This design was run with modified .lib files in place of the original ASAP7 PDK's. Gate delays, capacitances and power were changed (see the excerpt below), so these are not the results of the original ASAP7. The PDK's .lef, .gds and wire RC files are unchanged.

`src/rtl/vee_ctrl.sv`:
```
// vee_ctrl: EEPROM VEE supply sequencer (build with VEE_RETRY_EN for one automatic ramp retry).
module vee_ctrl #(
  parameter int RAMP_MAX   = 64,
  parameter int SETTLE_CYC = 4,
  parameter int DISCHG_CYC = 8,
  parameter int CNT_W      = 8
) (
  input  logic DOUB_BLF,
  input  logic rst,
  input  logic vee_req,
  input  logic tag_status,
  input  logic vee_det,
  output logic cp_en,
  output logic dis_en,
  output logic vee_rdy,
  output logic vee_timeout,
  output logic vee_drop
);
  typedef enum logic [2:0] {IDLE, RAMP, SETTLE, READY, DISCHG} state_t;
  localparam logic [CNT_W-1:0] RAMP_LAST = CNT_W'(RAMP_MAX - 1);
  localparam logic [CNT_W-1:0] STAB_DONE = CNT_W'(SETTLE_CYC);
  localparam logic [CNT_W-1:0] DIS_LAST  = CNT_W'(DISCHG_CYC - 1);
  state_t state, nxt;
  logic [CNT_W-1:0] ramp_cnt, stab_cnt, dis_cnt;
  logic det_m, det_s;
  logic in_ramp, shut, ready_hit, tmo, tmo_set, retry_back, ramp_entry;
  function automatic logic [CNT_W-1:0] inc(input logic [CNT_W-1:0] c);
    return (c == '1) ? c : c + 1'b1;
  endfunction
  assign in_ramp    = (state == RAMP) || (state == SETTLE);
  assign shut       = !vee_req || tag_status;
  assign ready_hit  = (state == SETTLE) && det_s && (stab_cnt == STAB_DONE);
  assign tmo        = in_ramp && !shut && !ready_hit && (ramp_cnt == RAMP_LAST);
  assign ramp_entry = (nxt == RAMP) && !in_ramp;
`ifdef VEE_RETRY_EN
  logic retry;
  // first timeout arms a retry; any other exit from the ramp path disarms it
  always_ff @(posedge DOUB_BLF) begin
    if (rst) retry <= 1'b0;
    else if (tmo) retry <= !retry;
    else if ((nxt == DISCHG && state != DISCHG) || nxt == IDLE || nxt == READY) retry <= 1'b0;
  end
  assign retry_back = retry && vee_req && !tag_status;
  assign tmo_set    = tmo && retry;
`else
  assign retry_back = 1'b0;
  assign tmo_set    = tmo;
`endif
  // two-flop synchroniser for the asynchronous comparator
  always_ff @(posedge DOUB_BLF) begin
    if (rst) {det_m, det_s} <= 2'b00;
    else {det_m, det_s} <= {vee_det, det_m};
  end
  // next-state decode; shutdown beats timeout, READY beats timeout
  always_comb begin
    nxt = state;
    case (state)
      IDLE:    nxt = (vee_req && !tag_status) ? RAMP : IDLE;
      RAMP:    nxt = (shut || tmo) ? DISCHG : det_s ? SETTLE : RAMP;
      SETTLE:  nxt = (shut || tmo) ? DISCHG : ready_hit ? READY : det_s ? SETTLE : RAMP;
      READY:   nxt = shut ? DISCHG : det_s ? READY : RAMP;
      DISCHG:  nxt = (dis_cnt == DIS_LAST) ? (retry_back ? RAMP : IDLE) : DISCHG;
      default: nxt = IDLE;
    endcase
  end
  // state, counters and outputs registered from the next state
  always_ff @(posedge DOUB_BLF) begin
    if (rst) begin
      state       <= IDLE;
      ramp_cnt    <= '0;
      stab_cnt    <= '0;
      dis_cnt     <= '0;
      cp_en       <= 1'b0;
      dis_en      <= 1'b0;
      vee_rdy     <= 1'b0;
      vee_timeout <= 1'b0;
      vee_drop    <= 1'b0;
    end else begin
      state       <= nxt;
      ramp_cnt    <= ramp_entry ? '0 : in_ramp ? inc(ramp_cnt) : ramp_cnt;
      stab_cnt    <= (nxt == SETTLE) ? ((state == SETTLE) ? inc(stab_cnt) : CNT_W'(1)) : '0;
      dis_cnt     <= (state == DISCHG) ? inc(dis_cnt) : '0;
      cp_en       <= (nxt == RAMP) || (nxt == SETTLE) || (nxt == READY);
      dis_en      <= nxt == DISCHG;
      vee_rdy     <= nxt == READY;
      vee_drop    <= (state == READY) && (nxt == RAMP);
      vee_timeout <= ramp_entry ? 1'b0 : tmo_set ? 1'b1 : vee_timeout;
    end
  end
endmodule
```
`config.mk`:
```
export PLATFORM = asap7
export DESIGN_NAME = vee_ctrl
export DESIGN_NICKNAME = d
export VERILOG_FILES = /design/src/rtl/vee_ctrl.sv
export SDC_FILE = /design/constraint.sdc
export NUM_CORES = 1
export LEC_CHECK = 0
export BC_NLDM_LIB_FILES = /design/modified/asap7sc7p5t_AO_RVT_FF_nldm_211120.lib /design/modified/asap7sc7p5t_INVBUF_RVT_FF_nldm_220122.lib /design/modified/asap7sc7p5t_OA_RVT_FF_nldm_211120.lib /design/modified/asap7sc7p5t_SIMPLE_RVT_FF_nldm_211120.lib /design/modified/asap7sc7p5t_SEQ_RVT_FF_nldm_220123.lib
export BUFFER_PORTS_ARGS = -buffer_cell BUFx2_ASAP7_75t_R
export CAP_MARGIN = 20
export CORE_ASPECT_RATIO = 0.5
export CORE_MARGIN = 1
export CORE_UTILIZATION = 62
export CORNER = BC
export CTS_BUF_LIST = BUFx4_ASAP7_75t_R BUFx8_ASAP7_75t_R
export DETAILED_ROUTE_END_ITERATION = 12
export MAX_ROUTING_LAYER = M5
export PLACE_DENSITY = 0.81
export SLEW_MARGIN = 25
export SYNTH_ARGS = -nofsm -noshare
export SYNTH_HDL_FRONTEND = slang
export SYNTH_SLANG_ARGS = --single-unit
```
`constraint.sdc`:
```
# times in ps, capacitances in fF
create_clock -name DOUB_BLF -period 445 [get_ports DOUB_BLF]
set_clock_uncertainty 10 [all_clocks]
set_input_delay 66.75 -clock DOUB_BLF [delete_from_list [all_inputs] [get_ports DOUB_BLF]]
set_output_delay 66.75 -clock DOUB_BLF [all_outputs]
set_load 2 [all_outputs]
```
`asap7_excerpts/config.mk`:
```
# Some lines of asap7/config.mk
# A value set with ?= is a default, which the design's own settings replace.
export DONT_USE_CELLS          = *x1p*_ASAP7* *xp*_ASAP7*
export DONT_USE_CELLS          += SDF* ICG*
export PLACE_DENSITY ?= 0.60
export MIN_ROUTING_LAYER       ?= M2
export MIN_CLK_ROUTING_LAYER   ?= M4
export MAX_ROUTING_LAYER       ?= M7
```
`asap7_excerpts/tech.lef`:
```
# Some lines of asap7/lef/asap7_tech_1x_201209.lef
LAYER M1
  TYPE ROUTING ;
  DIRECTION VERTICAL ;
  PITCH 0.036 ;
  WIDTH 0.018 ;
END M1
LAYER M2
  TYPE ROUTING ;
  DIRECTION HORIZONTAL ;
  WIDTH 0.018 ;
  PITCH 0.045 0.036 ;
END M2
LAYER M3
  TYPE ROUTING ;
  DIRECTION VERTICAL ;
  PITCH 0.036 ;
  WIDTH 0.018 ;
END M3
LAYER M4
  TYPE ROUTING ;
  DIRECTION HORIZONTAL ;
  PITCH 0.048 ;
  WIDTH 0.024 ;
END M4
LAYER M5
  TYPE ROUTING ;
  DIRECTION VERTICAL ;
  PITCH 0.048 ;
  WIDTH 0.024 ;
END M5
LAYER M6
  TYPE ROUTING ;
  DIRECTION HORIZONTAL ;
  PITCH 0.064 ;
  WIDTH 0.032 ;
END M6
LAYER M7
  TYPE ROUTING ;
  DIRECTION VERTICAL ;
  PITCH 0.064 ;
  WIDTH 0.032 ;
  TYPE ROUTING ;
  DIRECTION VERTICAL ;
END M7
# Some lines of asap7/lef/asap7sc7p5t_28_R_1x_220121a.lef
SITE asap7sc7p5t
  CLASS CORE ;
  SIZE 0.054 BY 0.270 ;
END asap7sc7p5t
```
`asap7_excerpts/setRC.tcl`:
```
# Some lines of asap7/setRC.tcl
# kohm/um and fF/um, for estimates until the routed wires are extracted.
set_layer_rc -layer M2 -resistance 4.62311E-02 -capacitance 1.84542E-01
set_layer_rc -layer M3 -resistance 3.63251E-02 -capacitance 1.53955E-01
set_layer_rc -layer M4 -resistance 2.03083E-02 -capacitance 1.89434E-01
set_layer_rc -layer M5 -resistance 1.93005E-02 -capacitance 1.71593E-01
set_layer_rc -layer M6 -resistance 1.18619E-02 -capacitance 1.76146E-01
set_layer_rc -layer M7 -resistance 1.25311E-02 -capacitance 1.47030E-01
set_wire_rc -signal -resistance 3.23151E-02 -capacitance 1.73323E-01
set_wire_rc -clock -resistance 5.13971E-02 -capacitance 1.44549E-01
```
`asap7_excerpts/modified/cells.lib`:
```
/* modified .lib (not the original values) */
/* An excerpt, not the whole library; the values are the modified ones that the flow read. Cells:
   for some kinds of gate, the type with the most instances after synthesis (run 1). It also covers
   part of the worst setup path after layout (run 1). Delay tables are given for some arcs of that
   path, cut to the rows and columns near its slews and loads. Where several tables fit an arc's
   edges, the slowest sets its delay; tables that set no delay on this path are left out. Further
   tables are examples, with their first few index points only. Units and nominal conditions, the
   same in each file, are given once. Everything else is left out. */
/* /design/modified/asap7sc7p5t_AO_RVT_FF_nldm_211120.lib (modified) */
library (asap7sc7p5t_AO_RVT_FF_nldm_211120) {
  delay_model : table_lookup;
  capacitive_load_unit (1,ff);
  leakage_power_unit : "1pW";
  time_unit : "1ps";
  voltage_unit : "1V";
  nom_voltage : 0.77;
  lu_table_template (delay_template_7x7_x1) {
    variable_1 : input_net_transition;
    variable_2 : total_output_net_capacitance;
  }
  cell (AO21x1_ASAP7_75t_R) {
    area : 0.08748;
    leakage_power () {
      value : 132.044;
    }
    pin (Y) {
      direction : output;
      function : "(A1 * A2) + (B)";
      max_capacitance : 46.08;
      timing () {
        related_pin : "A1";
        timing_sense : positive_unate;
        timing_type : combinational;
        cell_rise (delay_template_7x7_x1) {
          index_1 ("5, 10, 20");
          index_2 ("0.72, 1.44");
          values ( \
            "16.1202, 19.094", \
            "17.268, 20.2467", \
            "19.1684, 22.2016" \
          );
        }
      }
    }
    pin (A1) {
      direction : input;
      capacitance : 0.657208;
    }
    pin (A2) {
      direction : input;
      capacitance : 0.672223;
    }
    pin (B) {
      direction : input;
      capacitance : 0.672531;
    }
  }
}
/* /design/modified/asap7sc7p5t_INVBUF_RVT_FF_nldm_220122.lib (modified) */
library (asap7sc7p5t_INVBUF_RVT_FF_nldm_211120) {
  lu_table_template (delay_template_7x7_x1) {
    variable_1 : input_net_transition;
    variable_2 : total_output_net_capacitance;
  }
  power_lut_template (power_template_7x7_x1) {
    variable_1 : input_transition_time;
    variable_2 : total_output_net_capacitance;
  }
  cell (BUFx2_ASAP7_75t_R) {
    area : 0.0729;
    leakage_power () {
      value : 106.114;
    }
    pin (Y) {
      direction : output;
      function : "A";
      max_capacitance : 92.16;
      timing () {
        related_pin : "A";
        timing_sense : positive_unate;
        timing_type : combinational;
        cell_rise (delay_template_7x7_x1) {
          index_1 ("5, 10");
          index_2 ("1.44, 2.88, 5.76");
          values ( \
            "12.063, 14.2371, 18.0921", \
            "13.5125, 15.681, 19.5384" \
          );
        }
      }
    }
    pin (A) {
      direction : input;
      capacitance : 0.484715;
    }
  }
  cell (INVx1_ASAP7_75t_R) {
    area : 0.04374;
    leakage_power () {
      value : 55.1214;
    }
    pin (Y) {
      direction : output;
      function : "!A";
      max_capacitance : 46.08;
      timing () {
        related_pin : "A";
        timing_sense : negative_unate;
        timing_type : combinational;
        cell_rise (delay_template_7x7_x1) {
          index_1 ("5, 10");
          index_2 ("0.72, 1.44");
          values ( \
            "5.81731, 8.02926", \
            "7.47277, 9.91282" \
          );
        }
      }
      internal_power () {
        related_pin : "A";
        rise_power (power_template_7x7_x1) {
          index_1 ("5, 10, 20");
          index_2 ("0.72, 1.44, 2.88");
          values ( \
            "0.101474, 0.104509, 0.106999", \
            "0.0977022, 0.0995287, 0.101377", \
            "0.0990197, 0.0997334, 0.100329" \
          );
        }
      }
    }
    pin (A) {
      direction : input;
      capacitance : 0.731576;
    }
  }
}
/* /design/modified/asap7sc7p5t_OA_RVT_FF_nldm_211120.lib (modified) */
library (asap7sc7p5t_OA_RVT_FF_nldm_211120) {
  lu_table_template (delay_template_7x7_x1) {
    variable_1 : input_net_transition;
    variable_2 : total_output_net_capacitance;
  }
  cell (OA21x2_ASAP7_75t_R) {
    area : 0.10206;
    leakage_power () {
      value : 236.786;
    }
    pin (Y) {
      direction : output;
      function : "(A1 * B) + (A2 * B)";
      max_capacitance : 92.16;
      timing () {
        related_pin : "A1";
        timing_sense : positive_unate;
        timing_type : combinational;
        cell_rise (delay_template_7x7_x1) {
          index_1 ("5, 10");
          index_2 ("1.44, 2.88");
          values ( \
            "18.3049, 21.2666", \
            "20.0153, 22.9777" \
          );
        }
      }
    }
    pin (A1) {
      direction : input;
      capacitance : 0.618357;
    }
    pin (A2) {
      direction : input;
      capacitance : 0.64849;
    }
    pin (B) {
      direction : input;
      capacitance : 0.636321;
    }
  }
}
/* /design/modified/asap7sc7p5t_SIMPLE_RVT_FF_nldm_211120.lib (modified) */
library (asap7sc7p5t_SIMPLE_RVT_FF_nldm_250407) {
  lu_table_template (delay_template_7x7) {
    variable_1 : input_net_transition;
    variable_2 : total_output_net_capacitance;
  }
  power_lut_template (power_template_7x7) {
    variable_1 : input_transition_time;
    variable_2 : total_output_net_capacitance;
  }
  cell (AND2x4_ASAP7_75t_R) {
    area : 0.1458;
    pin (Y) {
      direction : output;
      function : "(A * B)";
      max_capacitance : 184.32;
      timing () {
        related_pin : "B";
        timing_sense : positive_unate;
        timing_type : combinational;
        cell_rise (delay_template_7x7) {
          index_1 ("10, 20, 40");
          index_2 ("2.88, 5.76");
          values ( \
            "25.2753, 29.3374", \
            "29.4777, 33.5638", \
            "34.94, 39.0832" \
          );
        }
      }
    }
    pin (A) {
      direction : input;
      capacitance : 1.27497;
    }
    pin (B) {
      direction : input;
      capacitance : 1.22865;
    }
  }
  cell (AND3x1_ASAP7_75t_R) {
    area : 0.08748;
    cell_leakage_power : 116.068;
    leakage_power () {
      value : 116.068;
    }
    pin (Y) {
      direction : output;
      function : "(A * B * C)";
      max_capacitance : 46.08;
      internal_power () {
        related_pin : "C";
        rise_power (power_template_7x7) {
          index_1 ("5, 10, 20");
          index_2 ("0.72, 1.44");
          values ( \
            "0.253487, 0.260371", \
            "0.246013, 0.252823", \
            "0.239078, 0.243533" \
          );
        }
      }
    }
    pin (A) {
      direction : input;
      capacitance : 0.738254;
    }
    pin (B) {
      direction : input;
      capacitance : 0.692065;
    }
    pin (C) {
      direction : input;
      capacitance : 0.729321;
    }
  }
  cell (NAND2x1_ASAP7_75t_R) {
    area : 0.08748;
    cell_leakage_power : 113.916;
    leakage_power () {
      value : 113.916;
    }
    pin (Y) {
      direction : output;
      function : "(!A) + (!B)";
      max_capacitance : 46.08;
      timing () {
        related_pin : "A";
        timing_sense : negative_unate;
        timing_type : combinational;
        cell_rise (delay_template_7x7) {
          index_1 ("5, 10");
          index_2 ("0.72, 1.44, 2.88");
          values ( \
            "7.98759, 10.0499, 14.0588", \
            "9.6758, 11.7504, 15.7866" \
          );
        }
      }
    }
    pin (A) {
      direction : input;
      capacitance : 1.24083;
    }
    pin (B) {
      direction : input;
      capacitance : 1.24263;
    }
  }
  cell (NOR2x1_ASAP7_75t_R) {
    area : 0.08748;
    cell_leakage_power : 62.8459;
    leakage_power () {
      value : 62.8459;
    }
    pin (Y) {
      direction : output;
      function : "(!A * !B)";
      max_capacitance : 46.08;
    }
    pin (A) {
      direction : input;
      capacitance : 0.969602;
    }
    pin (B) {
      direction : input;
      capacitance : 0.982729;
    }
  }
  cell (NOR2x2_ASAP7_75t_R) {
    area : 0.1458;
    pin (Y) {
      direction : output;
      function : "(!A * !B)";
      max_capacitance : 92.16;
      timing () {
        related_pin : "B";
        timing_sense : negative_unate;
        timing_type : combinational;
        cell_rise (delay_template_7x7) {
          index_1 ("20, 40");
          index_2 ("1.44, 2.88, 5.76, 11.52");
          values ( \
            "10.9239, 14.205, 19.5172, 28.4144", \
            "13.7379, 17.9912, 24.9452, 35.7689" \
          );
        }
      }
    }
    pin (A) {
      direction : input;
      capacitance : 1.8764;
    }
    pin (B) {
      direction : input;
      capacitance : 1.98166;
    }
  }
  cell (OR4x1_ASAP7_75t_R) {
    area : 0.10206;
    cell_leakage_power : 71.0217;
    leakage_power () {
      value : 71.0217;
    }
    pin (Y) {
      direction : output;
      function : "(A) + (B) + (C) + (D)";
      max_capacitance : 46.08;
    }
    pin (A) {
      direction : input;
      capacitance : 0.7489;
    }
    pin (B) {
      direction : input;
      capacitance : 0.699555;
    }
    pin (C) {
      direction : input;
      capacitance : 0.698061;
    }
    pin (D) {
      direction : input;
      capacitance : 0.718705;
    }
  }
  cell (OR5x2_ASAP7_75t_R) {
    area : 0.13122;
    pin (Y) {
      direction : output;
      function : "(A) + (B) + (C) + (D) + (E)";
      max_capacitance : 92.16;
      timing () {
        related_pin : "E";
        timing_sense : positive_unate;
        timing_type : combinational;
        cell_fall (delay_template_7x7) {
          index_1 ("20, 40");
          index_2 ("2.88, 5.76");
          values ( \
            "75.458, 85.1341", \
            "79.5889, 89.2677" \
          );
        }
      }
    }
    pin (A) {
      direction : input;
      capacitance : 0.64668;
    }
    pin (B) {
      direction : input;
      capacitance : 0.595699;
    }
    pin (C) {
      direction : input;
      capacitance : 0.593432;
    }
    pin (D) {
      direction : input;
      capacitance : 0.59329;
    }
    pin (E) {
      direction : input;
      capacitance : 0.641139;
    }
  }
  cell (XOR2x1_ASAP7_75t_R) {
    area : 0.17496;
    pin (Y) {
      direction : output;
      function : "(A * !B) + (!A * B)";
      max_capacitance : 46.08;
      timing () {
        related_pin : "B";
        timing_sense : positive_unate;
        timing_type : combinational;
        when : "!A";
        cell_rise (delay_template_7x7) {
          index_1 ("5, 10, 20");
          index_2 ("0.72, 1.44, 2.88");
          values ( \
            "23.8235, 27.1871, 33.6014", \
            "26.0132, 29.405, 35.9128", \
            "29.3969, 32.9197, 39.5688" \
          );
        }
      }
    }
    pin (A) {
      direction : input;
      capacitance : 1.83649;
    }
    pin (B) {
      direction : input;
      capacitance : 1.83267;
    }
  }
  cell (XOR2x2_ASAP7_75t_R) {
    area : 0.16038;
    cell_leakage_power : 266.547;
    leakage_power () {
      value : 266.547;
    }
    pin (Y) {
      direction : output;
      function : "(A * !B) + (!A * B)";
      max_capacitance : 92.16;
    }
    pin (A) {
      direction : input;
      capacitance : 1.07549;
    }
    pin (B) {
      direction : input;
      capacitance : 1.16828;
    }
  }
}
/* /design/modified/asap7sc7p5t_SEQ_RVT_FF_nldm_220123.lib (modified) */
library (asap7sc7p5t_SEQ_RVT_FF_nldm_220123) {
  lu_table_template (delay_template_7x7) {
    variable_1 : input_net_transition;
    variable_2 : total_output_net_capacitance;
  }
  power_lut_template (passive_power_template_7x1) {
    variable_1 : input_transition_time;
  }
  cell (DFFHQNx1_ASAP7_75t_R) {
    area : 0.2916;
    leakage_power () {
      value : 220.019;
    }
    pin (QN) {
      direction : output;
      function : "IQN";
      max_capacitance : 46.08;
      timing () {
        related_pin : "CLK";
        timing_sense : non_unate;
        timing_type : rising_edge;
        cell_fall (delay_template_7x7) {
          index_1 ("10, 20");
          index_2 ("2.88, 5.76");
          values ( \
            "49.1283, 59.2276", \
            "52.2176, 62.3202" \
          );
        }
      }
    }
    pin (CLK) {
      direction : input;
      capacitance : 0.433268;
      internal_power () {
        when : "(!D * !QN)";
        fall_power (passive_power_template_7x1) {
          index_1 ("5, 10, 20");
          values ( \
            "0.46716, 0.463389, 0.460033" \
          );
        }
      }
    }
    pin (D) {
      direction : input;
      capacitance : 0.51572;
    }
    ff (IQN,IQNN) {
      clocked_on : "CLK";
      next_state : "!D";
    }
  }
}
```
Results with the modified .lib:
# Yosys cells after proc, flatten, opt, wreduce, memory -nomap -nowiden
# Cells that the tools add are included.
[totals]
ff_bits = 34
input_bits = 5
out_inout_bits = 5
elab_cells = 69
[op_classes]
add_sub_neg = 3
n_eq_ne = 15
mux = 11
bitwise_logic = 4
reduce_logical = 24
[op_table]
columns = ["cell", "count"]
rows = [
  ["adder 8 x 1 -> 8 bit, second input constant", 3],
  ["== test 8 bit, second input constant", 3],
  ["== test 8 x 3 -> 1 bit, second input constant", 2],
  ["one-hot mux 3 bit (5 select lines)", 1],
  ["== test 3 x 2 -> 1 bit, second input constant", 4],
  ["2-to-1 mux 3 bit", 4],
  ["== test 8 x 6 -> 1 bit, second input constant", 1],
  ["logical AND 1 bit", 8],
  ["== test 3 x 1 -> 1 bit, second input constant", 2],
  ["== test 3 bit, second input constant", 2],
  ["2-to-1 mux 2 bit", 3],
  ["OR reduction 2 bit", 3],
  ["logical NOT 1 bit", 5],
  ["logical OR 1 bit", 5],
  ["inverter 1 bit", 4],
  ["logical NOT 3 bit", 1],
  ["2-to-1 mux 1 bit", 3],
  ["OR reduction 3 bit", 1],
  ["inequality test 2 bit, second input constant", 1],
  ["AND reduction 2 bit", 1],
]

# Longest topological paths before layout
# Gate-level depths: netlist (run 1).
[depth]
ltp_word = 12
ltp_mapped = 8
depth_no_buf = 6

# Least setup slack after synthesis (run 1)
# OpenSTA, ideal clock, no wires.
[synth_timing]
path_kind = "reg-to-reg"
startpoint = "register dis_cnt[1]"
endpoint = "register dis_cnt[4]"
setup_time_ps = 17.5
arrival_time_ps = 299.1
required_ps = 417.5
slack_ps = 118.4
stages_incl_launch_ff = 7
n_path_buf = 0
period_less_slack_ps = 326.6
path_cell_list = "DFFHQNx1 > OR3x2 > OR5x2 > NOR2x2 > OR3x2 > XOR2x1 > AND2x4"
[synth_via]
elab_chain_cells = 1
word_cells_on_any_way = 2
cone_classes = "1 x add/sub; 1 x eq/ne"
[synth_rtl]
columns = ["element", "line_no", "text"]
rows = [
  ["start: declaration", "24", "logic [CNT_W-1:0] ramp_cnt, stab_cnt, dis_cnt;"],
  ["start signal: assignment", "82", "dis_cnt <= (state == DISCHG) ? inc(dis_cnt) : '0;"],
  ["adder 8 x 1 -> 8 bit / == test 8 bit (equally long branches)", "28", "return (c == '1) ? c : c + 1'b1;"],
]
# Several ways; a longest one is shown, not always the timed one.
# A chain may end at the register's enable or synchronous reset.

# Final worst setup path (run 1)
[layout_timing]
startpoint = "register dis_cnt[0]"
endpoint = "register dis_cnt[4]"
# Same word-level chain as after synthesis.

# Cells and area after synthesis (run 1), for the excerpt's cell types
[synth_cells_by_type]
columns = ["lib_cell", "count", "total_area_um2"]
rows = [
  ["DFFHQNx1", 33, 9.623],
  ["INVx1", 22, 0.962],
  ["AND3x1", 15, 1.312],
  ["NAND2x1", 11, 0.962],
  ["OR4x1", 9, 0.919],
  ["OA21x2", 8, 0.816],
  ["NOR2x1", 7, 0.612],
  ["AO21x1", 6, 0.525],
  ["XOR2x2", 5, 0.802],
  ["BUFx2", 5, 0.364],
  ["XOR2x1", 1, 0.175],
  ["AND2x4", 1, 0.146],
  ["NOR2x2", 1, 0.146],
  ["OR5x2", 1, 0.131],
  ["types not in the excerpt (15)", 52, 5.628],
  ["total", 177, 23.124],
]

# Cell delays on the worst setup path of the routed design (run 1)
# Loads are pin plus wire capacitance. Wire resistance can move a delay away from a plain table lookup.
[layout_launch]
path_kind = "reg-to-reg"
launch_clock_arrival_ps = 36.3
[layout_path_arcs]
columns = ["lib_cell", "pins", "edge_in_out", "input_wire_delay_ps", "input_transition_ps", "output_load_fF", "arc_delay_ps", "t_out_ps"]
rows = [
  ["DFFHQNx1", "CLK -> QN", "rise -> fall", 0.0, 13.2, 4.84, 56.9, 93.1],
  ["OR3x2", "A -> Y", "fall -> fall", 0.1, 40.7, 3.71, 62.0, 155.2],
  ["OR5x2", "E -> Y", "fall -> fall", 0.3, 28.5, 4.01, 80.9, 236.4],
  ["NOR2x2", "B -> Y", "fall -> rise", 0.3, 36.3, 4.99, 21.9, 258.6],
  ["OR3x2", "C -> Y", "rise -> rise", 0.2, 30.1, 2.49, 34.3, 293.1],
  ["XOR2x1", "B -> Y", "rise -> rise", 0.3, 18.5, 1.27, 31.5, 324.9],
  ["AND2x4", "B -> Y", "rise -> rise", 0.1, 31.9, 0.56, 29.4, 354.4],
]
[layout_capture]
arrival_time_ps = 354.4
required_ps = 464.8
slack_ps = 110.4

Results with the modified .lib:
==> summary.txt, run 1 <==
Critical path
  • CP most frequent cell: OR3x2
  • Largest stage delay, worst path: approximately 81 ps
  • Crit path DAT: approximately 350 ps
  • Crit start category: flip-flop
  • CP cell instances: OR3x2, OR5x2, NOR2x2, OR3x2, XOR2x1, AND2x4
  • Kind of end point of the critical path: flip-flop
  • R2r worst-path depth: 6
  • Setup CP Type: reg -> reg
  • CP max FO: 6
  • CP required: roughly 460 ps
  • CP delay by family, top: simple AND/OR/NAND/NOR gates
  • Buf/Inv on CP: 0
  • Slowest cell on the critical path: OR5x2
  • Critical path depth in cells: 6

Final layout
  • Final net count: 190
  • N_diodes: 0
  • Filler cells: approximately 180
  • Fraction of layout cells with a size suffix above 1: 0.333
  • Cell area after layout: 24.8 µm²
  • Register area: slightly below 10 µm²
  • Area delta synth->final: 7.31%
  • Multi-input logic area: ~12 µm²

Power and ir drop
  • Power per standard cell area: approximately 6300 nW/µm²
  • Max IR drop VDD: between 1500 and 2000 µV
  • Sw Share: 0.279
  • Leak Pwr: about 24 nW
  • Comb pwr share: 0.085
  • Clk pwr share: 0.431
  • Power Internal: 0.000112 W
  • Seq pwr share: 0.483
  • Sw Pwr: around 0.000043 W

Worst hold path
  • Hold depth: 1
  • Worst hold path class: reg -> reg

Clock tree
  • Clock transition at the registers of the reported paths: ~13 ps
  • Worst skew pair latency: roughly 37 ps
  • CTS resizes: 0
  • CTS buffer count: 5
  • # Post-CTS Setup Buffers: 0
  • Clk sinks: 33
  • Count of hold-fix buffers inserted at cts: 0
  • CTS H-Tree Depth: 2
  • Longest Clk Path Bufs: 2
  • Clock Tree Root: BUFx4
  • CTS tree: done

Synth
  • Syn nets: approximately 180
  • Seq/Total Area, Yosys: 0.416
  • Distinct cells, synth: 29
  • Post-synth top area share: 0.416
  • Synth top area cells: DFFHQNx1, AND3x1, INVx1
  • Dominant cell type by area after synthesis: DFFHQNx1
  • Ys flop type: DFFHQNx1
  • Ys Warns: 1
  • Most numerous cell in the Yosys netlist: DFFHQNx1
  • Commonest cells in the synthesized netlist: DFFHQNx1, INVx1, AND3x1
  • Syn Area/Cell: about 0.13 µm²
  • Cell count after synthesis: 177
  • Post-synth ARST share: 0
  • Synthesized area: approximately 23 µm²
  • Seq cells post-synth: 33

Global route
  • Routing usage on M2: 0.157
  • Vias in the first global route: ~1300
  • Largest net degree at the start of global routing: 11
  • Overflow after GRT: 0
  • First-pass GRT wire length: 554 µm
  • M3 usage: 0.110
  • All-layer global routing usage: 0.0838
  • Global Route M4 Usage: 0.0299
  • Most used routing layer: M2

Timing
  • Slew headroom: 0.806
  • Fmax: 2990 MHz
  • Final setup fails: 0
  • RSZ-0062 raised after global routing: false
  • Final period utilization: 0.752
  • Slew Viols, Final: 0
  • Pin slew with the least headroom to its limit: 62.0 ps
  • Worst Slack Setup Final: about 110 ps
  • Final Hold Vio Count: 0
  • Final min period: approximately 330 ps
  • Setup TNS: 0 ps

Floorplan
  • Core area: between 30 and 40 µm²
  • Die Area: 67.2 µm²
  • Height of the die: 6.32 µm
  • Row count: 15
  • DIE WIDTH: roughly 11 µm
  • Starting Density: 0.665
  • IO Pins: 10

Detailed routing
  • Iter 0 DRT Violations: 12
  • Avg Vias per Cell: 6.88
  • M4 wire len: around 28 µm
  • Routed Antenna Nets: 0
  • TritonRoute pass-1 iters: 3
  • DRT Wirelength: between 300 and 400 µm
  • DRT M2 WL: 145 µm
  • DRC Markers: 0
  • WL per Instance: roughly 1.5 µm
  • M3 Routed Length: about 150 µm
  • Vias: 1487

Placed design
  • DP HPWL: 249 µm
  • Global placement routability congestion: approximately 0.57
  • Post-placement cell area: between 20 and 25 µm²
  • Pre-CTS WS: 104 ps
  • Input/output buffers: 9

Run
  • Max_cap viols: 0

Outcome
  • Status: complete, no violations
[registers in the layout, summed over array words and instances (netlist names), 3 cells and up]
register / flops
dis_cnt: 8
stab_cnt: 8
state: 3
ramp_cnt: 8
[per-stage QoR]
| stage | power, W | utilization | hold WS [ps] | std cells |
|---|---|---|---|---|
| after floorplan | 0.0000883 | - | 26.8 | 177 |
| after global placement | 0.0000905 | 0.689 | 27.9 | 208 |
| after detailed placement | 0.0000905 | 0.689 | 27.8 | 208 |
| after CTS | 0.000156 | 0.714 | 28.2 | 216 |
| after global routing | 0.000159 | 0.714 | 27.2 | 216 |
| final | 0.000155 | 0.714 | 28.4 | 216 |
[layout by cell type (no fill, tap or decap), types with 6 or more instances in the layout]
master,netlist,routed
DFFHQNx1,33,33
NOR2x1,7,7
OAI21x1,6,6
NAND2x1,11,11
BUFx4,0,6
BUFx2,5,9
INVx1,22,22
AND2x2,10,10
OR4x1,9,9
AO21x1,6,6
OA211x2,7,7
AND3x1,15,15
OA21x2,8,8
[cells by family (layout without fill, tap and decap cells)]
logic type,count (synthesis),count (layout),share of synthesized area
AO/OA/AOI/OAI,31,31,0.149
XOR/XNOR,8,8,0.0561
buffers and inverters,30,39,0.0712
flip-flops,33,33,0.416
AND/OR/NAND/NOR,75,75,0.307
[layer usage]
| metal | share of wire | vias to the layer above |
|---|---|---|
| M1 | - | 614 |
| M2 | 0.43 | 796 |
| M3 | 0.45 | 63 |
| M4 | 0.084 | 14 |
| M5 | 0.027 | 0 |
| M6 | 0 | 0 |
| M7 | 0 | - |
[worst reg2reg max path: stages, from the launching register on]
cell	delay [ps]
DFFHQNx1	57
OR3x2	62
OR5x2	81
NOR2x2	22
OR3x2	34
XOR2x1	32
AND2x4	30
[path summary, 6_finish.rpt]
kind               from    endpoint  slack (ps)
min               det_m       det_s          28
max reg2reg  dis_cnt[0]  dis_cnt[4]         110
max          dis_cnt[0]  dis_cnt[4]         110
min reg2reg       det_m       det_s          28
[final cells by class]
type                       instances  area share
clock buffer                       7      0.0317
timing repair buffer               9      0.0264
inverter                          22      0.0388
clock inverter                     1     0.00235
multi-input combinational        114       0.478
tap                               30      0.0353
sequential                        33       0.388
[power groups by stage]
stage / Clock [W] / Combinational [W] / Sequential, W
3_3_place_gp: 0 / 0.0000131 / 0.0000774
6_report: 0.0000670 / 0.0000132 / 0.0000750
3_5_place_dp: 0 / 0.0000131 / 0.0000774
4_1_cts: 0.0000672 / 0.0000132 / 0.0000751
5_1_grt: 0.0000702 / 0.0000139 / 0.0000751
2_1_floorplan: 0 / 0.0000125 / 0.0000758
(Power assumes the default switching activity.)
==> inputs of run 2 (changes only) <==
- CORE_UTILIZATION: 62 -> 56
- PLACE_DENSITY: 0.81 -> 0.77
- clock period: 445 -> 300 ps (I/O delays scaled with it)
Results with the modified .lib:
==> summary.txt, run 2 (same netlist as run 1, synthesis figures left out) <==
Clock tree
  • CTS buffer count: 5 (unchanged)
  • Clock Tree Root: BUFx4 (unchanged)
  • Count of hold-fix buffers inserted at cts: 0 (unchanged)
  • Clk sinks: 33 (unchanged)
  • Longest Clk Path Bufs: 2 (unchanged)
  • CTS resizes: 0 (unchanged)
  • Worst skew pair latency: 37 ps (about the same)
  • # Post-CTS Setup Buffers: 0 (unchanged)
  • CTS H-Tree Depth: 2 (unchanged)
  • Clock transition at the registers of the reported paths: 13 ps (about the same)
  • CTS tree: done (unchanged)

Global route
  • First-pass GRT wire length: 636 µm (was 554 µm)
  • Overflow after GRT: 0 (unchanged)
  • Vias in the first global route: 1538 (was 1306)
  • Largest net degree at the start of global routing: 10 (was 11)
  • All-layer global routing usage: 0.0899 (was 0.0838)

Critical path
  • Kind of end point of the critical path: flip-flop (unchanged)
  • CP required: 317 ps (was 465 ps)
  • Slowest cell on the critical path: AND5x1 (was OR5x2)
  • Buf/Inv on CP: 2 (was 0)
  • CP max FO: 9 (was 6)
  • Crit path DAT: 299 ps (was 354 ps)
  • CP delay by family, top: simple AND/OR/NAND/NOR gates (unchanged)
  • Crit start category: flip-flop (unchanged)
  • Largest stage delay, worst path: 55 ps (was 81 ps)
  • CP cell instances: BUFx3, INVx1, AND5x1, AND2x2, OA21x2, OA31x2, AND3x1 (was OR3x2, OR5x2, NOR2x2, OR3x2, XOR2x1, AND2x4)
  • Setup CP Type: reg -> reg (unchanged)

Floorplan
  • Height of the die: 6.54 µm (was 6.32 µm)
  • Starting Density: 0.594 (was 0.665)
  • Die Area: 72.6 µm² (was 67.2 µm²)
  • DIE WIDTH: 11.1 µm (was 10.6 µm)
  • IO Pins: 10 (unchanged)
  • Core area: 39.0 µm² (was 34.8 µm²)
  • Row count: 16 (was 15)

Timing
  • Slew headroom: 0.804 (was 0.806)
  • Final min period: 282 ps (was 335 ps)
  • Final Hold Vio Count: 0 (unchanged)
  • Final setup fails: 0 (unchanged)
  • Fmax: 3550 MHz (was 2990 MHz)
  • Final period utilization: 0.938 (was 0.752)
  • Slew Viols, Final: 0 (unchanged)
  • Pin slew with the least headroom to its limit: 62.7 ps (was 62.0 ps)
  • RSZ-0062 raised after global routing: false (unchanged)

Final layout
  • Commonest non-fill, non-tap cell in the layout: DFFHQNx1 (unchanged)
  • Top flop regs: dis_cnt: 8 flops, ramp_cnt: 8 flops, stab_cnt: 8 flops (unchanged)
  • N_diodes: 0 (unchanged)
  • Area delta synth->final: 15.3% (was 7.31%)
  • Post-layout util: 0.684 (was 0.714)
  • Cell area after layout: 26.7 µm² (was 24.8 µm²)
  • Filler cells: 210 (was 182)
  • Final net count: 211 (was 190)
  • Multi-input logic area: 11.9 µm² (unchanged)
  • Fraction of layout cells with a size suffix above 1: 0.398 (was 0.333)
  • Most frequent cells in the layout: DFFHQNx1, INVx1, BUFx3, AND3x1, NAND2x1 (was DFFHQNx1, INVx1, AND3x1, NAND2x1, AND2x2)
  • Register area: 9.62 µm² (unchanged)

Detailed routing
  • Iter 0 DRT Violations: 33 (was 12)
  • Vias: 1574 (was 1487)
  • DRC Markers: 0 (unchanged)
  • DRT Wirelength: 364 µm (was 334 µm)
  • WL per Instance: 1.53 µm (was 1.55 µm)
  • TritonRoute pass-1 iters: 4 (was 3)
  • Avg Vias per Cell: 6.61 (was 6.88)
  • Routed Antenna Nets: 0 (unchanged)

Placed design
  • Post-placement cell area: 25.9 µm² (was 24.0 µm²)
  • Global placement routability congestion: 0.570 (about the same)
  • Input/output buffers: 9 (unchanged)
  • DP HPWL: 285 µm (was 249 µm)

Worst hold path
  • Worst hold path class: in -> reg (was reg -> reg)

Power and ir drop
  • Power per standard cell area: 8600 nW/µm² (was 6260 nW/µm²)
  • Leak Pwr: 27.8 nW (was 24.1 nW)
  • Max IR drop VDD: 2170 µV (was 1780 µV)

Outcome
  • Status: complete, no violations (unchanged)

Run
  • Max_cap viols: 0 (unchanged)
## run 2: report_power, final
group | internal (W) | switching [W]
logic | 0.00000882 | 0.0000138
clock network | 0.0000494 | 0.0000475
registers | 0.000108 | 0.00000160
total | 0.000166 | 0.0000629
## run 2: path summary, 6_finish.rpt
| path | start | endpoint | slack, ps | cells past startpoint |
|---|---|---|---|---|
| setup / recovery | state[1] | ramp_cnt[3] | 18 | 7 |
| hold / removal | rst | det_s | 7 | 2 |
| setup reg to reg | state[1] | ramp_cnt[3] | 18 | 7 |
| hold reg to reg | det_m | det_s | 29 | 1 |
## run 2: per-stage QoR
step	cells	setup slack [ps]	TNS [ps]	power, W	hold slack, ps
floorplan	177	-16.0	-16.0	0.000131	26.8
global placement	231	15.7	0	0.000135	27.6
detailed placement	231	14.0	0	0.000136	28.3
CTS	238	19.0	0	0.000230	6.80
global route	238	10.5	0	0.000237	5.86
finish	238	18.5	0	0.000229	7.27
## run 2: metal layers
metal | share of wire | vias up | global-route usage | wire [µm]
M1 | - | 655 | - | -
M2 | 0.41 | 831 | 0.152 | 150
M3 | 0.46 | 76 | 0.138 | 169
M4 | 0.096 | 12 | 0.0274 | 35
M5 | 0.025 | 0 | 0.0177 | 9
M6 | 0 | 0 | - | 0
M7 | 0 | - | - | 0
## run 2: area by class of cell
cell class,instances,share of cell area
Clock buffer,7,0.0295
Inverter,22,0.0361
Tap cell,32,0.0350
Timing Repair Buffer,30,0.0935
Sequential cell,33,0.361
Multi-Input combinational cell,114,0.445
==> inputs of run 3 (changes only) <==
- ABC_AREA: default -> 1
Results with the modified .lib:
==> summary.txt, run 3 <==
Synth
  • Ys Warns: 1 (unchanged)
  • Post-synthesis compound-gate area fraction: 0.133 (was 0.149)
  • Post-synth ARST share: 0 (unchanged)
  • Synth top area cells: DFFHQNx1, NOR2x1, NAND2x1 (was DFFHQNx1, AND3x1, INVx1)
  • Most numerous cell in the Yosys netlist: NOR2x1 (was DFFHQNx1)
  • Seq cells post-synth: 33 (unchanged)
  • Syn nets: 202 (was 182)
  • Ys flop type: DFFHQNx1 (unchanged)
  • Simple-Gate Fraction of Synth Area: 0.337 (was 0.307)
  • Seq/Total Area, Yosys: 0.378 (was 0.416)
  • XOR/XNOR Fraction of Synth Area: 0.0819 (was 0.0561)
  • Synthesized area: 25.5 µm² (was 23.1 µm²)
  • Distinct cells, synth: 22 (was 29)
  • Commonest cells in the synthesized netlist: NOR2x1, DFFHQNx1, INVx1 (was DFFHQNx1, INVx1, AND3x1)
  • Dominant cell type by area after synthesis: DFFHQNx1 (unchanged)
  • Cell count after synthesis: 197 (was 177)
  • Adder-Cell Fraction of Synth Area: 0 (unchanged)
  • Syn Area/Cell: 0.129 µm² (was 0.131 µm²)
  • Main combinational cell family by area after synthesis: simple AND/OR/NAND/NOR gates (unchanged)
  • Post-synth top area share: 0.378 (was 0.416)

Final layout
  • Most frequent cells in the layout: NOR2x1, DFFHQNx1, INVx1, NAND2x1 (was DFFHQNx1, INVx1, BUFx3, AND3x1, NAND2x1)
  • Cell area after layout: 28.4 µm² (was 26.7 µm²)
  • Final net count: 222 (was 211)
  • N_diodes: 0 (unchanged)
  • Fraction of layout cells with a size suffix above 1: 0.252 (was 0.398)
  • Commonest non-fill, non-tap cell in the layout: NOR2x1 (was DFFHQNx1)
  • Top flop regs: dis_cnt: 8 flops, ramp_cnt: 8 flops, stab_cnt: 8 flops (unchanged)
  • Area delta synth->final: 11.6% (was 15.3%)

Detailed routing
  • Highest Signal Layer: M5 (unchanged)
  • M3 Routed Length: 142 µm (was 169 µm)
  • Vias: 1428 (was 1574)
  • WL per Instance: 1.23 µm (was 1.53 µm)
  • TritonRoute pass-1 iters: 4 (unchanged)
  • Routed Antenna Nets: 0 (unchanged)
  • DRT M2 WL: 146 µm (was 150 µm)
  • DRT Wirelength: 311 µm (was 364 µm)
  • Iter 0 DRT Violations: 29 (was 33)
  • Avg Vias per Cell: 5.67 (was 6.61)
  • DRC Markers: 0 (unchanged)
  • M4 wire len: 15 µm (was 35 µm)

Floorplan
  • DIE WIDTH: 11.5 µm (was 11.1 µm)
  • Core area: 43.6 µm² (was 39.0 µm²)
  • IO Pins: 10 (unchanged)
  • Die Area: 78.1 µm² (was 72.6 µm²)
  • Height of the die: 6.77 µm (was 6.54 µm)
  • Starting Density: 0.584 (was 0.594)
  • Row count: 17 (was 16)

Critical path
  • Kind of end point of the critical path: flip-flop (unchanged)
  • CP cell instances: INVx2, NAND2x1, NAND3x1, NOR2x1, NAND2x1, OAI21x1, NAND2x1, NAND2x1, NAND2x1, OAI21x1, NOR2x1 (was BUFx3, INVx1, AND5x1, AND2x2, OA21x2, OA31x2, AND3x1)
  • Slowest cell on the critical path: DFFHQNx1 (was AND5x1)
  • Largest stage delay, worst path: 53 ps (was 55 ps)
  • CP most frequent cell: NAND2x1
  • CP max FO: 9 (unchanged)
  • Buf/Inv on CP: 1 (was 2)
  • Setup CP Type: reg -> reg (unchanged)
  • CP delay by family, top: simple AND/OR/NAND/NOR gates (unchanged)
  • Crit path DAT: 289 ps (was 299 ps)
  • CP required: 313 ps (was 317 ps)
  • Crit start category: flip-flop (unchanged)

Clock tree
  • Worst skew pair latency: 37 ps (about the same)
  • # Post-CTS Setup Buffers: 0 (unchanged)
  • Count of hold-fix buffers inserted at cts: 0 (unchanged)
  • Clock Tree Root: BUFx4 (unchanged)
  • Clk sinks: 33 (unchanged)
  • CTS resizes: 0 (unchanged)
  • CTS buffer count: 5 (unchanged)
  • Clock transition at the registers of the reported paths: 13 ps (about the same)
  • CTS H-Tree Depth: 2 (unchanged)
  • CTS tree: done (unchanged)
  • Longest Clk Path Bufs: 2 (unchanged)

Placed design
  • Input/output buffers: 9 (unchanged)
  • DP HPWL: 242 µm (was 285 µm)
  • Global placement routability congestion: 0.545 (was 0.570)
  • Pre-CTS WS: 26.4 ps (was 14.0 ps)
  • Post-placement cell area: 27.5 µm² (was 25.9 µm²)

Outcome
  • Status: complete, no violations (unchanged)

Timing
  • RSZ-0062 raised after global routing: false (unchanged)
  • Fin Hold WS: 7.29 ps (was 7.27 ps)
  • Slew Viols, Final: 0 (unchanged)
  • Slew headroom: 0.753 (was 0.804)
  • Setup TNS: 0 ps (unchanged)
  • Worst Slack Setup Final: 24.5 ps (was 18.5 ps)
  • Final setup fails: 0 (unchanged)
  • Final Hold Vio Count: 0 (unchanged)
  • Fmax: 3630 MHz (was 3550 MHz)
  • Final period utilization: 0.918 (was 0.938)
  • Final min period: 275 ps (was 282 ps)
  • Pin slew with the least headroom to its limit: 79.1 ps (was 62.7 ps)

Power and ir drop
  • Power consumption: 0.000235 W (was 0.000229 W)
  • Max IR drop VDD: 2570 µV (was 2170 µV)
  • Power per standard cell area: 8260 nW/µm² (was 8600 nW/µm²)
  • Leak Pwr: 26.4 nW (was 27.8 nW)

Global route
  • Largest net degree at the start of global routing: 11 (was 10)
  • First-pass GRT wire length: 567 µm (was 636 µm)
  • Overflow after GRT: 0 (unchanged)
  • Vias in the first global route: 1398 (was 1538)
  • All-layer global routing usage: 0.0739 (was 0.0899)

Worst hold path
  • Worst hold path class: in -> reg (unchanged)

Run
  • Max_cap viols: 0 (unchanged)
run 3: cell types whose count changed after synthesis, moves of 7 or more:
cell,delta
NOR2x1,+28
NAND2x1,+17
AND3x1,-15
NOR3x1,+10
OR4x1,-9
AOI21x1,+8
INVx1,+8
AND2x2,-7
OA211x2,-7
run 3: cell families (layout without fill, tap and decap cells):
kind of cell    count (synthesis)  in the layout
simple gates                   83             83
flops                          33             33
compound gates                 31             31
xor+xnor                       13             13
buf+inv                        37             58
run 3: per-layer routing:
metal	GRT usage	up-vias
M1	-	643
M2	0.121	739
M3	0.112	35
M4	0.0254	11
M5	0.0176	0
M6	-	0
M7	-	-
run 3: stage by stage:
stage / util / cells
after floorplan: - / 197
after global placement: 0.630 / 244
after detailed placement: 0.630 / 244
after CTS: 0.651 / 252
after global routing: 0.651 / 252
final: 0.651 / 252
run 3: worst paths after layout:
path	startpoint	to	slack (ps)	depth (start not counted)
max reg2reg	state[1]	ramp_cnt[3]	25	11
max	state[1]	ramp_cnt[3]	25	11
min	rst	det_s	7	2
min reg2reg	det_m	det_s	28	1
run 3: layout make-up:
cell class                 count  area [µm²]
clock buffer                   7       0.860
clock inverter                 1      0.0583
fill                         221        15.2
inverter                      34        1.55
multi-input combinational    127        14.1
sequential                    33        9.62
tap                           34       0.991
timing repair buffer          16        1.27
run 3: report_power, final:
group / leakage, nW / total, W / switching, W / internal (W)
registers: 7.93 / 0.000110 / 0.00000190 / 0.000108
logic: 17.6 / 0.0000201 / 0.0000133 / 0.00000671
clock network: 0.891 / 0.000105 / 0.0000496 / 0.0000556
total: 26.4 / 0.000235 / 0.0000648 / 0.000170
